`config.mk`:
```
export PLATFORM = asap7
export DESIGN_NAME = led_status_ctrl
export DESIGN_NICKNAME = d
export VERILOG_FILES = /design/src/rtl/led_status_ctrl.sv
export SDC_FILE = /design/constraint.sdc
export NUM_CORES = 1
export LEC_CHECK = 0
export ABC_AREA = 0
export CAP_MARGIN = 5
export CORE_MARGIN = 1.2
export CORE_UTILIZATION = 25
export CORNER = TC
export DETAILED_ROUTE_END_ITERATION = 12
export DONT_BUFFER_PORTS = 1
export SLEW_MARGIN = 20
export SYNTH_ARGS = -nofsm -noshare
export SYNTH_HDL_FRONTEND = slang
export SYNTH_SLANG_ARGS = --single-unit
```
`constraint.sdc`:
```
# times in ps, capacitances in fF
create_clock -name clk -period 343 [get_ports clk]
set_input_delay 51.45 -clock clk [delete_from_list [all_inputs] [get_ports clk]]
set_output_delay 51.45 -clock clk [all_outputs]
set_load 5 [all_outputs]
```
`src/rtl/led_status_ctrl.sv`:
```
// Multi-channel status-LED driver: per-channel off/on/blink/event-stretch modes,
// one shared blink phase, synchronised event inputs and a lamp-test override.
module led_status_ctrl #(
  parameter int unsigned N_CH        = 4,
  parameter int unsigned BLINK_DIV   = 50_000_000,
  parameter int unsigned STRETCH_CYC = 10_000_000
) (
  input  logic              clk,
  input  logic              rst_n,
  input  logic [2*N_CH-1:0] mode_i,
  input  logic [N_CH-1:0]   event_i,
  input  logic              lamp_test_i,
  output logic [N_CH-1:0]   led_o,
  output logic              blink_phase_o
);

  localparam int unsigned PW = (BLINK_DIV > 1) ? $clog2(BLINK_DIV) : 1;
  localparam int unsigned SW = $clog2(STRETCH_CYC + 1);

  localparam logic [PW-1:0] PrescMax    = PW'(BLINK_DIV - 1);
  localparam logic [SW-1:0] StretchLoad = SW'(STRETCH_CYC);

  localparam logic [1:0] ModeOff     = 2'b00;
  localparam logic [1:0] ModeOn      = 2'b01;
  localparam logic [1:0] ModeBlink   = 2'b10;
  localparam logic [1:0] ModeStretch = 2'b11;

  logic [PW-1:0]   r_presc;
  logic            r_blink;
  logic [N_CH-1:0] r_s1, r_s2, r_s2_d;
  logic [N_CH-1:0] r_led;
  logic [N_CH-1:0] w_rise;
  logic [N_CH-1:0] w_led_d;
  logic            w_presc_wrap;

  assign w_presc_wrap = (r_presc == PrescMax);
  assign w_rise       = r_s2 & ~r_s2_d;

  // Free-running prescaler; the blink phase is shared by every channel.
  always_ff @(posedge clk or negedge rst_n) begin
    if (!rst_n) begin
      r_presc <= '0;
      r_blink <= 1'b0;
    end else if (w_presc_wrap) begin
      r_presc <= '0;
      r_blink <= ~r_blink;
    end else begin
      r_presc <= r_presc + 1'b1;
    end
  end

  always_ff @(posedge clk or negedge rst_n) begin
    if (!rst_n) begin
      r_s1   <= '0;
      r_s2   <= '0;
      r_s2_d <= '0;
    end else begin
      r_s1   <= event_i;
      r_s2   <= r_s1;
      r_s2_d <= r_s2;
    end
  end

  for (genvar i = 0; i < N_CH; i++) begin : g_ch
    logic [1:0]    w_mode;
    logic [SW-1:0] r_cnt;
    logic [SW-1:0] w_cnt_d;
    logic          w_led_bit;

    assign w_mode = mode_i[2*i +: 2];

    // Leaving stretch mode clears the counter, so re-entry needs a fresh rise.
    always_comb begin
      w_cnt_d = r_cnt;
      if (w_mode != ModeStretch) begin
        w_cnt_d = '0;
      end else if (w_rise[i]) begin
        w_cnt_d = StretchLoad;
      end else if (r_cnt != '0) begin
        w_cnt_d = r_cnt - 1'b1;
      end
    end

    always_ff @(posedge clk or negedge rst_n) begin
      if (!rst_n) begin
        r_cnt <= '0;
      end else begin
        r_cnt <= w_cnt_d;
      end
    end

    always_comb begin
      w_led_bit = 1'b0;
      if (lamp_test_i) begin
        w_led_bit = 1'b1;
      end else begin
        case (w_mode)
          ModeOff:     w_led_bit = 1'b0;
          ModeOn:      w_led_bit = 1'b1;
          ModeBlink:   w_led_bit = r_blink;
          ModeStretch: w_led_bit = (r_cnt != '0);
          default:     w_led_bit = 1'b0;
        endcase
      end
    end

    assign w_led_d[i] = w_led_bit;
  end

  always_ff @(posedge clk or negedge rst_n) begin
    if (!rst_n) begin
      r_led <= '0;
    end else begin
      r_led <= w_led_d;
    end
  end

  assign led_o         = r_led;
  assign blink_phase_o = r_blink;

endmodule

```
Yosys cells after proc, flatten, opt, wreduce, memory -nomap -nowiden --
Cells that the tools add are included.
Storage, ports and cells: input bits 15, bits in registers 139, word-level logic and storage cells 68, output and inout bits 5
Operators by class: add/sub/neg operators 5, mux-type cells 21, bitwise gates (word level) 3, reductions and logical operators 12, eq/ne operators 17
Operators by type and width (number):
- two-way mux 24 bit | 12
- nonzero test 24 bit | 4
- subtractor 24 x 1 -> 24 bit, second input constant | 4
- adder 26 x 1 -> 26 bit, second input constant | 1
- == test 26 bit, second input constant | 1
- two-way mux 26 bit | 1
- == test 2 bit, second input constant | 8
- case mux 1 bit (4 select lines) | 4
- nonzero test 3 bit | 4
- == test 2 x 1 -> 1 bit, second input constant | 4
- logical NOT 2 bit | 4
- inequality test 2 bit, second input constant | 4
- AND 4 bit | 1
- two-way mux 1 bit | 4
- NOT 4 bit | 1
- NOT 1 bit | 1

Depth between registers and ports, before layout --
Gate-level depths: netlist of the first run.
depth after elaboration 4, mapped depth 7, depth with buffers taken out 5

Worst setup path after synthesis of the first run --
No wires, ideal clock.
path type reg2reg, start point register r_presc[0], end point register r_presc[20], arrival 309.5 ps, stages on the path, launching flop included 8, period minus slack after synthesis 328.0 ps, setup slack 15.0 ps, cell sequence DFFASRHQNx1 OR5x1 OR4x1 BUFx3 OR4x1 BUFx3 XOR2x2 AND2x4
Between the ends: longest elaborated chain between the ends 2, elaborated cells between the ends (all ways) 3, classes of those cells add/sub: 1; eq/ne: 1; mux: 1
Ends and longest elaborated chain:
- start: declaration | RTL line 28 | logic [PW-1:0] r_presc;
- start signal: assignment | RTL line 48 | r_presc <= r_presc + 1'b1;
- adder 26 x 1 -> 26 bit or == test 26 bit (tied branches) | RTL line 48, 36
- two-way mux 26 bit * | RTL line 44 | end else if (w_presc_wrap) begin
Every way passes the cells marked *; elsewhere a longest branch is shown, timed or not. A chain may end at the register's enable or synchronous reset.

Final worst setup path of the first run --
start point register r_presc[2], end point register r_presc[20]
The elaborated chain is that of the path after synthesis.

==> impl_summary.log, run 1 <==
[metrics] status: finished clean
[metrics] summed instance area of the synthesized netlist: 109.4 um^2
[metrics] final net count: 902
[metrics] count of warnings emitted by yosys: 1
[metrics] Post-DP HPWL: 1.305 mm
[metrics] post-route minimum period: 332.1 ps
[metrics] die span in y: 23.32 um
[metrics] data arrival time at the worst-slack endpoint: 398 ps
[metrics] sequential area share after synthesis: 48.15%
[metrics] number of primary I/O pins: 20
[metrics] Fillers: 1941
[metrics] post-synthesis xor/xnor area fraction: 7.914%
[metrics] first-pass GRT wire length: 3.095 mm
[metrics] final routed wirelength across all metal layers: 1.929 mm
[metrics] Antenna Cells: 0
[metrics] Critical Path RT: 409 ps
[metrics] count of buffers from port buffering: 0
[metrics] TritonCTS clock tree: done
[metrics] initial cell density of the core: 25.59%
[metrics] CTS Root Buffer Type: BUFx4_ASAP7_75t_R
[metrics] Global Route Usage Sum: 4.379%
[metrics] peak fanout along the critical path: 7
[metrics] Remaining Overflow, GRT: 0
[metrics] area of the placeable core: 427.7 um^2
[metrics] worst skew pair latency: 85 ps
[metrics] type of destination of the critical path: register
[metrics] leakage component of the power: 88.44 nW
[metrics] Final Setup Violations: 0
[metrics] maximum buffer depth of the clock tree: 2
[metrics] largest cells by area after synthesis: DFFASRHQNx1_ASAP7_75t_R, XNOR2x2_ASAP7_75t_R, OA21x2_ASAP7_75t_R
[metrics] violation count after the first detailed-route iteration: 108
[metrics] final instance area: 129.0 um^2
[metrics] top cell type's share of synthesized area: 48.15%
[metrics] element type at the critical path start: register
[metrics] worst hold path type: input pin to register
[metrics] post-synthesis register bit count: 139
[metrics] Num Clock Sinks: 139
[metrics] worst relative slew slack: 61.51%
[metrics] biggest area consumer among synthesized cells: DFFASRHQNx1_ASAP7_75t_R
[metrics] layout overhead on the synthesized area: 17.89%
[metrics] number of H-tree levels: 4
[metrics] Syn Inst Count: 694
[metrics] synthesized-area fraction occupied by adder cells: 0%
[metrics] main combinational cell family by area after synthesis: simple AND/OR/NAND/NOR gates
[metrics] number of antenna-violating nets in the routed design: 0
[metrics] routability congestion estimate from global placement: 0.5366
[metrics] areal power density over the cells: 10180 nW/um^2
[metrics] IR Drop Worst-Case VDD: 2.969 mV
[metrics] critical path start-end classification: register to register
[metrics] clock skew: 4.855 ps
[metrics] maximum number of pins on one net before global-route repair: 140
[metrics] highest-count cells in the layout ignoring fill and taps: DFFASRHQNx1_ASAP7_75t_R, TIEHIx1_ASAP7_75t_R, AND3x1_ASAP7_75t_R, AND2x2_ASAP7_75t_R, OA21x2_ASAP7_75t_R
[metrics] detailed-routing iteration count for the pre-antenna-repair pass: 3
[metrics] post-synthesis average cell area: 0.1577 um^2
[metrics] maximum frequency from static timing analysis: 3012 MHz
[metrics] post-detailed-route DRC marker count: 0
[metrics] portion of the clock cycle consumed by the worst path in the final layout: 96.81%
[metrics] simple-gate area share of the yosys netlist: 24.15%
[metrics] post-synthesis compound-gate area fraction: 16.36%
[metrics] Distinct cells, synth: 31
[metrics] number of clock buffers inserted by TritonCTS: 17
[metrics] placement-stage cell area: 119.7 um^2
[metrics] total negative setup slack: 0 ps
[metrics] detail-routed net length per standard cell: 1.835 um
[metrics] via count: 7040
[metrics] Worst Tran Pin Value: 123.2 ps
[metrics] Slew Limit Fails: 0
[metrics] fraction of layout cells with a size suffix above 1: 31.26%
[metrics] final hold violation count: 0
[metrics] number of rows in the core area: 76
[metrics] via count of the first global-routing pass: 6445
[metrics] max-cap violation count: 0
[metrics] Vias/cell: 6.698
[metrics] unrepaired setup endpoints after global routing: false
[metrics] Total Die Area: 543.9 um^2
[metrics] Clk pin slew, worst setup/hold paths: 15 ps
[metrics] Die X-Extent: 23.32 um
path summary, 6_finish.rpt:
path	from	endpoint	slack [ps]	depth (start not counted)
worst max-delay path	r_presc[2]	r_presc[20]	11	5
worst max register to register	r_presc[2]	r_presc[20]	11	5
worst min register to register	r_s1[3]	r_s2[3]	41	1
worst min-delay path	mode_i[5]	g_ch[2].r_cnt[23]	7	3
min in group asynchronous	rst_n	g_ch[0].r_cnt[1]	8	4
max in group asynchronous	rst_n	led_o[3]	250	5
state kept, by name, indices dropped and copies added (netlist names):
signal and flops:
g_ch.r_cnt 96, r_presc 26, r_s1 4, led_o 4
r_s2_d 4, blink_phase_o 1, r_s2 4
worst max-delay path, cell delays in order, from the launching register on:
cell                     delay [ps]
DFFASRHQNx1_ASAP7_75t_R          61
OR5x1_ASAP7_75t_R                61
OR4x1_ASAP7_75t_R                60
OR4x1_ASAP7_75t_R                65
XOR2x2_ASAP7_75t_R               45
AND2x4_ASAP7_75t_R               18
area by class of cell:
cell class	count	area, um^2	area share, %
clock buffers	28	5.234	4.057
clock inverters	3	0.2187	0.1695
inverters	47	2.056	1.593
multi-input cells	485	53.00	41.08
flip-flops and latches	139	52.69	40.84
well taps	152	4.432	3.435
tie cells	139	6.080	4.712
repair buffers	58	5.307	4.113
kinds of logic after synthesis:
family                    after synthesis
AOI/OAI and AO/OA                     154
and+or+nand+nor                       277
xor gates and xnor gates               54
other                                   1
buffers and inverters                  69
DFF                                   139
where the power goes:
group | internal (mW) | leakage, nW | switching, mW
Sequential | 0.351 | 21.1 | 0.0352
Clock | 0.312 | 7.89 | 0.184
Combinational | 0.223 | 59.4 | 0.209
synth_stat cells:
cell,n
AND2x2_ASAP7_75t_R,53
AND2x4_ASAP7_75t_R,1
AND3x1_ASAP7_75t_R,60
AND3x2_ASAP7_75t_R,1
AND4x1_ASAP7_75t_R,34
AND5x1_ASAP7_75t_R,13
AND5x2_ASAP7_75t_R,1
AO211x2_ASAP7_75t_R,4
AO21x1_ASAP7_75t_R,33
AO31x2_ASAP7_75t_R,4
AO32x1_ASAP7_75t_R,4
AOI211x1_ASAP7_75t_R,2
AOI21x1_ASAP7_75t_R,28
BUFx2_ASAP7_75t_R,19
BUFx3_ASAP7_75t_R,3
DFFASRHQNx1_ASAP7_75t_R,139
INVx1_ASAP7_75t_R,47
NAND2x1_ASAP7_75t_R,41
NAND3x1_ASAP7_75t_R,9
NOR2x1_ASAP7_75t_R,14
OA211x2_ASAP7_75t_R,8
OA21x2_ASAP7_75t_R,52
OA31x2_ASAP7_75t_R,6
OAI21x1_ASAP7_75t_R,13
OR2x2_ASAP7_75t_R,8
OR3x1_ASAP7_75t_R,22
OR4x1_ASAP7_75t_R,13
OR5x1_ASAP7_75t_R,7
TIEHIx1_ASAP7_75t_R,1
XNOR2x2_ASAP7_75t_R,40
XOR2x2_ASAP7_75t_R,14
per-stage QoR:
| stage | worst slack [ps] | util [%] | instances | hold WS [ps] | power [mW] |
|---|---|---|---|---|---|
| floorplan | 14.98 | - | 832 | 30.29 | 0.7650 |
| global placement | 19.16 | 28.00 | 979 | 33.17 | 0.7987 |
| detailed placement | 16.90 | 28.00 | 979 | 34.63 | 0.8008 |
| CTS | 11.63 | 29.86 | 1043 | 0.2396 | 1.317 |
| global route | 1.393 | 30.16 | 1051 | 0.7597 | 1.359 |
| finish | 10.95 | 30.16 | 1051 | 6.685 | 1.313 |
layer usage:
layer	wire length, um	vias up	global-route usage (%)
M5	36	0	1.215
M1	-	2704	-
M3	942	224	8.388
M2	838	4082	10.31
M7	0	-	0
M4	112	30	1.574
M6	0	0	0
timing repair:
action                    CTS  global route
hold endpoints to repair  150             9
setup buffers               0             0
hold buffers               33             6
Power figures use the tool's default switching activity.
==> inputs of run 2 (changes only) <==
--- a/config.mk
+++ b/config.mk
@@ -12,6 +12,7 @@
 export CORNER = TC
 export DETAILED_ROUTE_END_ITERATION = 12
 export DONT_BUFFER_PORTS = 1
+export RECOVER_POWER = 50
 export SLEW_MARGIN = 20
 export SYNTH_ARGS = -nofsm -noshare
 export SYNTH_HDL_FRONTEND = slang
==> impl_summary.log, run 2 (synthesis results as in run 1) <==
[metrics] Critical Path RT: 409 ps (about the same)
[metrics] worst relative slew slack: -3.852% (-65 points)
[metrics] Worst Tran Pin Value: 332.3 ps (+209.2 ps)
[metrics] number of flip-flops under the largest register name: 96 (unchanged)
[metrics] routability congestion estimate from global placement: 0.5366 (unchanged)
[metrics] post-detailed-route DRC marker count: 0 (unchanged)
[metrics] maximum buffer depth of the clock tree: 2 (unchanged)
[metrics] Remaining Overflow, GRT: 0 (unchanged)
[metrics] switching portion of total power: 32.65% (+0.048 points)
[metrics] cts hold-fix bufs: 33 (unchanged)
[metrics] post-CTS setup repair buffer count: 0 (unchanged)
[metrics] clock skew: 5.663 ps (+0.8083 ps)
[metrics] Global Route Usage Sum: 4.379% (unchanged)
[metrics] combinational group share of total power: 32.7% (-0.2 points)
[metrics] number of antenna-violating nets in the routed design: 0 (unchanged)
[metrics] violation count after the first detailed-route iteration: 137 (+27%)
[metrics] element type at the critical path start: register
[metrics] status: finished, violations left
[metrics] highest-count cells in the layout ignoring fill and taps: DFFASRHQNx1_ASAP7_75t_R, TIEHIx1_ASAP7_75t_R, AND3x1_ASAP7_75t_R, AND2x2_ASAP7_75t_R, OA21x2_ASAP7_75t_R
[metrics] via count: 7056 (+0.23%)
[metrics] portion of the clock cycle consumed by the worst path in the final layout: 97.11% (+0.31 points)
[metrics] CP Buf/Inv Count: 0 (unchanged)
[metrics] maximum number of pins on one net before global-route repair: 140 (unchanged)
[metrics] Final Setup Violations: 0 (unchanged)
[metrics] detailed-routing iteration count for the pre-antenna-repair pass: 3 (unchanged)
[metrics] TritonCTS clock tree: done
[metrics] Die X-Extent: 23.32 um (unchanged)
[metrics] Vias/cell: 6.714 (+0.23%)
[metrics] detail-routed net length per standard cell: 1.841 um (+0.31%)
[metrics] worst hold path type: input pin to register
[metrics] number of clock buffers inserted by TritonCTS: 17 (unchanged)
[metrics] final net count: 902 (unchanged)
[metrics] fraction of layout cells with a size suffix above 1: 31.26% (unchanged)
[metrics] internal power: 0.8820 mW (-0.33%)
[metrics] data arrival time at the worst-slack endpoint: 399 ps (about the same)
[metrics] final routed wirelength across all metal layers: 1.935 mm (+0.31%)
[metrics] cell-by-cell listing of the critical path: OR5x1, OR4x1, OR4x1, XOR2x2, AND2x4
[metrics] number of rows in the core area: 76 (unchanged)
[metrics] CTS Root Buffer Type: BUFx4_ASAP7_75t_R
[metrics] total negative setup slack: 0 ps (unchanged)
[metrics] die span in y: 23.32 um (unchanged)
[metrics] layout overhead on the synthesized area: 17.13%
[metrics] leakage component of the power: 86.98 nW (-1.7%)
[metrics] failing checks: max-slew violations
[metrics] Post-Layout Cell Count: 1051 (unchanged)
[metrics] peak fanout along the critical path: 7 (unchanged)
[metrics] unrepaired setup endpoints after global routing: false
[metrics] Antenna Cells: 0 (unchanged)
[metrics] number of cells in the design after placement: 979 (unchanged)
[metrics] Clk pin slew, worst setup/hold paths: 15 ps (about the same)
[metrics] count of buffers from port buffering: 0 (unchanged)
[metrics] critical path start-end classification: register to register
[metrics] maximum frequency from static timing analysis: 3002 MHz (-0.31%)
[metrics] final instance area: 128.2 um^2 (-0.64%)
[metrics] type of destination of the critical path: register
[metrics] Critical Path Max Stage Delay: 65 ps (about the same)
[metrics] areal power density over the cells: 10220 nW/um^2 (+0.39%)
[metrics] Slew Limit Fails: 47 (+47)
[metrics] initial cell density of the core: 25.59% (unchanged)
[metrics] Seq pwr share: 29.5% (about the same)
[metrics] hold slack final: 6.829 ps (+0.1441 ps)
[metrics] Largest delay share family, worst path: simple AND/OR/NAND/NOR gates
[metrics] Top reg by flops: g_ch.r_cnt
[metrics] IR Drop Worst-Case VDD: 2.971 mV (about the same)
[metrics] Switch Pwr: 0.4277 mW (-0.11%)
[metrics] Crit path top cell by count: OR4x1_ASAP7_75t_R
[metrics] share of total power in the clock network: 37.8% (about the same)
[metrics] number of H-tree levels: 4 (unchanged)
[metrics] worst skew pair latency: 86 ps (about the same)
[metrics] Total Die Area: 543.9 um^2 (unchanged)
[metrics] Num Clock Sinks: 139 (unchanged)
[metrics] first-pass GRT wire length: 3.095 mm (unchanged)
[metrics] Worst path slowest cell: OR4x1_ASAP7_75t_R
[metrics] area of the placeable core: 427.7 um^2 (unchanged)
[metrics] number of primary I/O pins: 20 (unchanged)
[metrics] placement-stage cell area: 119.7 um^2 (unchanged)
[metrics] via count of the first global-routing pass: 6445 (unchanged)
[metrics] max-cap violation count: 0 (unchanged)
[metrics] post-route minimum period: 333.1 ps (+1.047 ps)
[metrics] Post-DP HPWL: 1.305 mm (unchanged)
[metrics] biggest regs: g_ch.r_cnt x96, r_presc x26
[metrics] final hold violation count: 0 (unchanged)
[metrics] total design power: 1.310 mW (-0.26%)
==> run 2: cell types whose count changed in the layout (fill, tap and decap cells not counted) <==
cell / previous run / this run
BUFx8_ASAP7_75t_R: 5 / 4
BUFx24_ASAP7_75t_R: 2 / 0
BUFx2_ASAP7_75t_R: 40 / 43
==> run 2: power by group through the flow <==
stage	Combinational, mW	Clock, mW	Sequential (mW)
5_1_grt	0.448	0.520	0.388
4_1_cts	0.427	0.504	0.386
6_report	0.428	0.496	0.386
2_1_floorplan	0.378	0	0.387
3_5_place_dp	0.408	0	0.392
3_3_place_gp	0.406	0	0.392
==> run 2: metrics by stage <==
stage | worst slack (ps) | util [%]
final | 9.902 | 29.97
after global routing | 1.393 | 29.97
after CTS | 11.63 | 29.86
after detailed placement | 16.90 | 28.00
after global placement | 19.16 | 28.00
after floorplan | 14.98 | -
==> run 2: layer usage <==
| metal | up-vias | track usage [%] | wire length [um] |
|---|---|---|---|
| M7 | - | 0 | 0 |
| M6 | 0 | 0 | 0 |
| M1 | 2704 | - | - |
| M5 | 0 | 1.215 | 36 |
| M3 | 227 | 8.388 | 947 |
| M4 | 30 | 1.574 | 115 |
| M2 | 4095 | 10.31 | 835 |
==> run 2: final timing paths <==
kind	start	end	slack [ps]	depth (start not counted)
hold reg to reg	r_s1[3]	r_s2[3]	41	1
max in group asynchronous	rst_n	g_ch[1].r_cnt[13]	154	5
hold / removal	mode_i[5]	g_ch[2].r_cnt[23]	7	3
min in group asynchronous	rst_n	g_ch[0].r_cnt[1]	8	4
setup / recovery	r_presc[2]	r_presc[20]	10	5
setup reg to reg	r_presc[2]	r_presc[20]	10	5
==> run 2: cell type report <==
class | count | area, um^2
multi-input combinational | 485 | 53.00
tie | 139 | 6.080
fill | 1946 | 299.5
sequential | 139 | 52.69
tap | 152 | 4.432
clock buffer | 28 | 5.234
timing repair buffer | 58 | 4.476
inverter | 47 | 2.056
clock inverter | 3 | 0.2187
==> run 2: worst reg2reg max path, stage delays in order (launching register included) <==
cell and delay, ps:
DFFASRHQNx1_ASAP7_75t_R 61, OR5x1_ASAP7_75t_R 61, OR4x1_ASAP7_75t_R 61, OR4x1_ASAP7_75t_R 66, XOR2x2_ASAP7_75t_R 46, AND2x4_ASAP7_75t_R 18
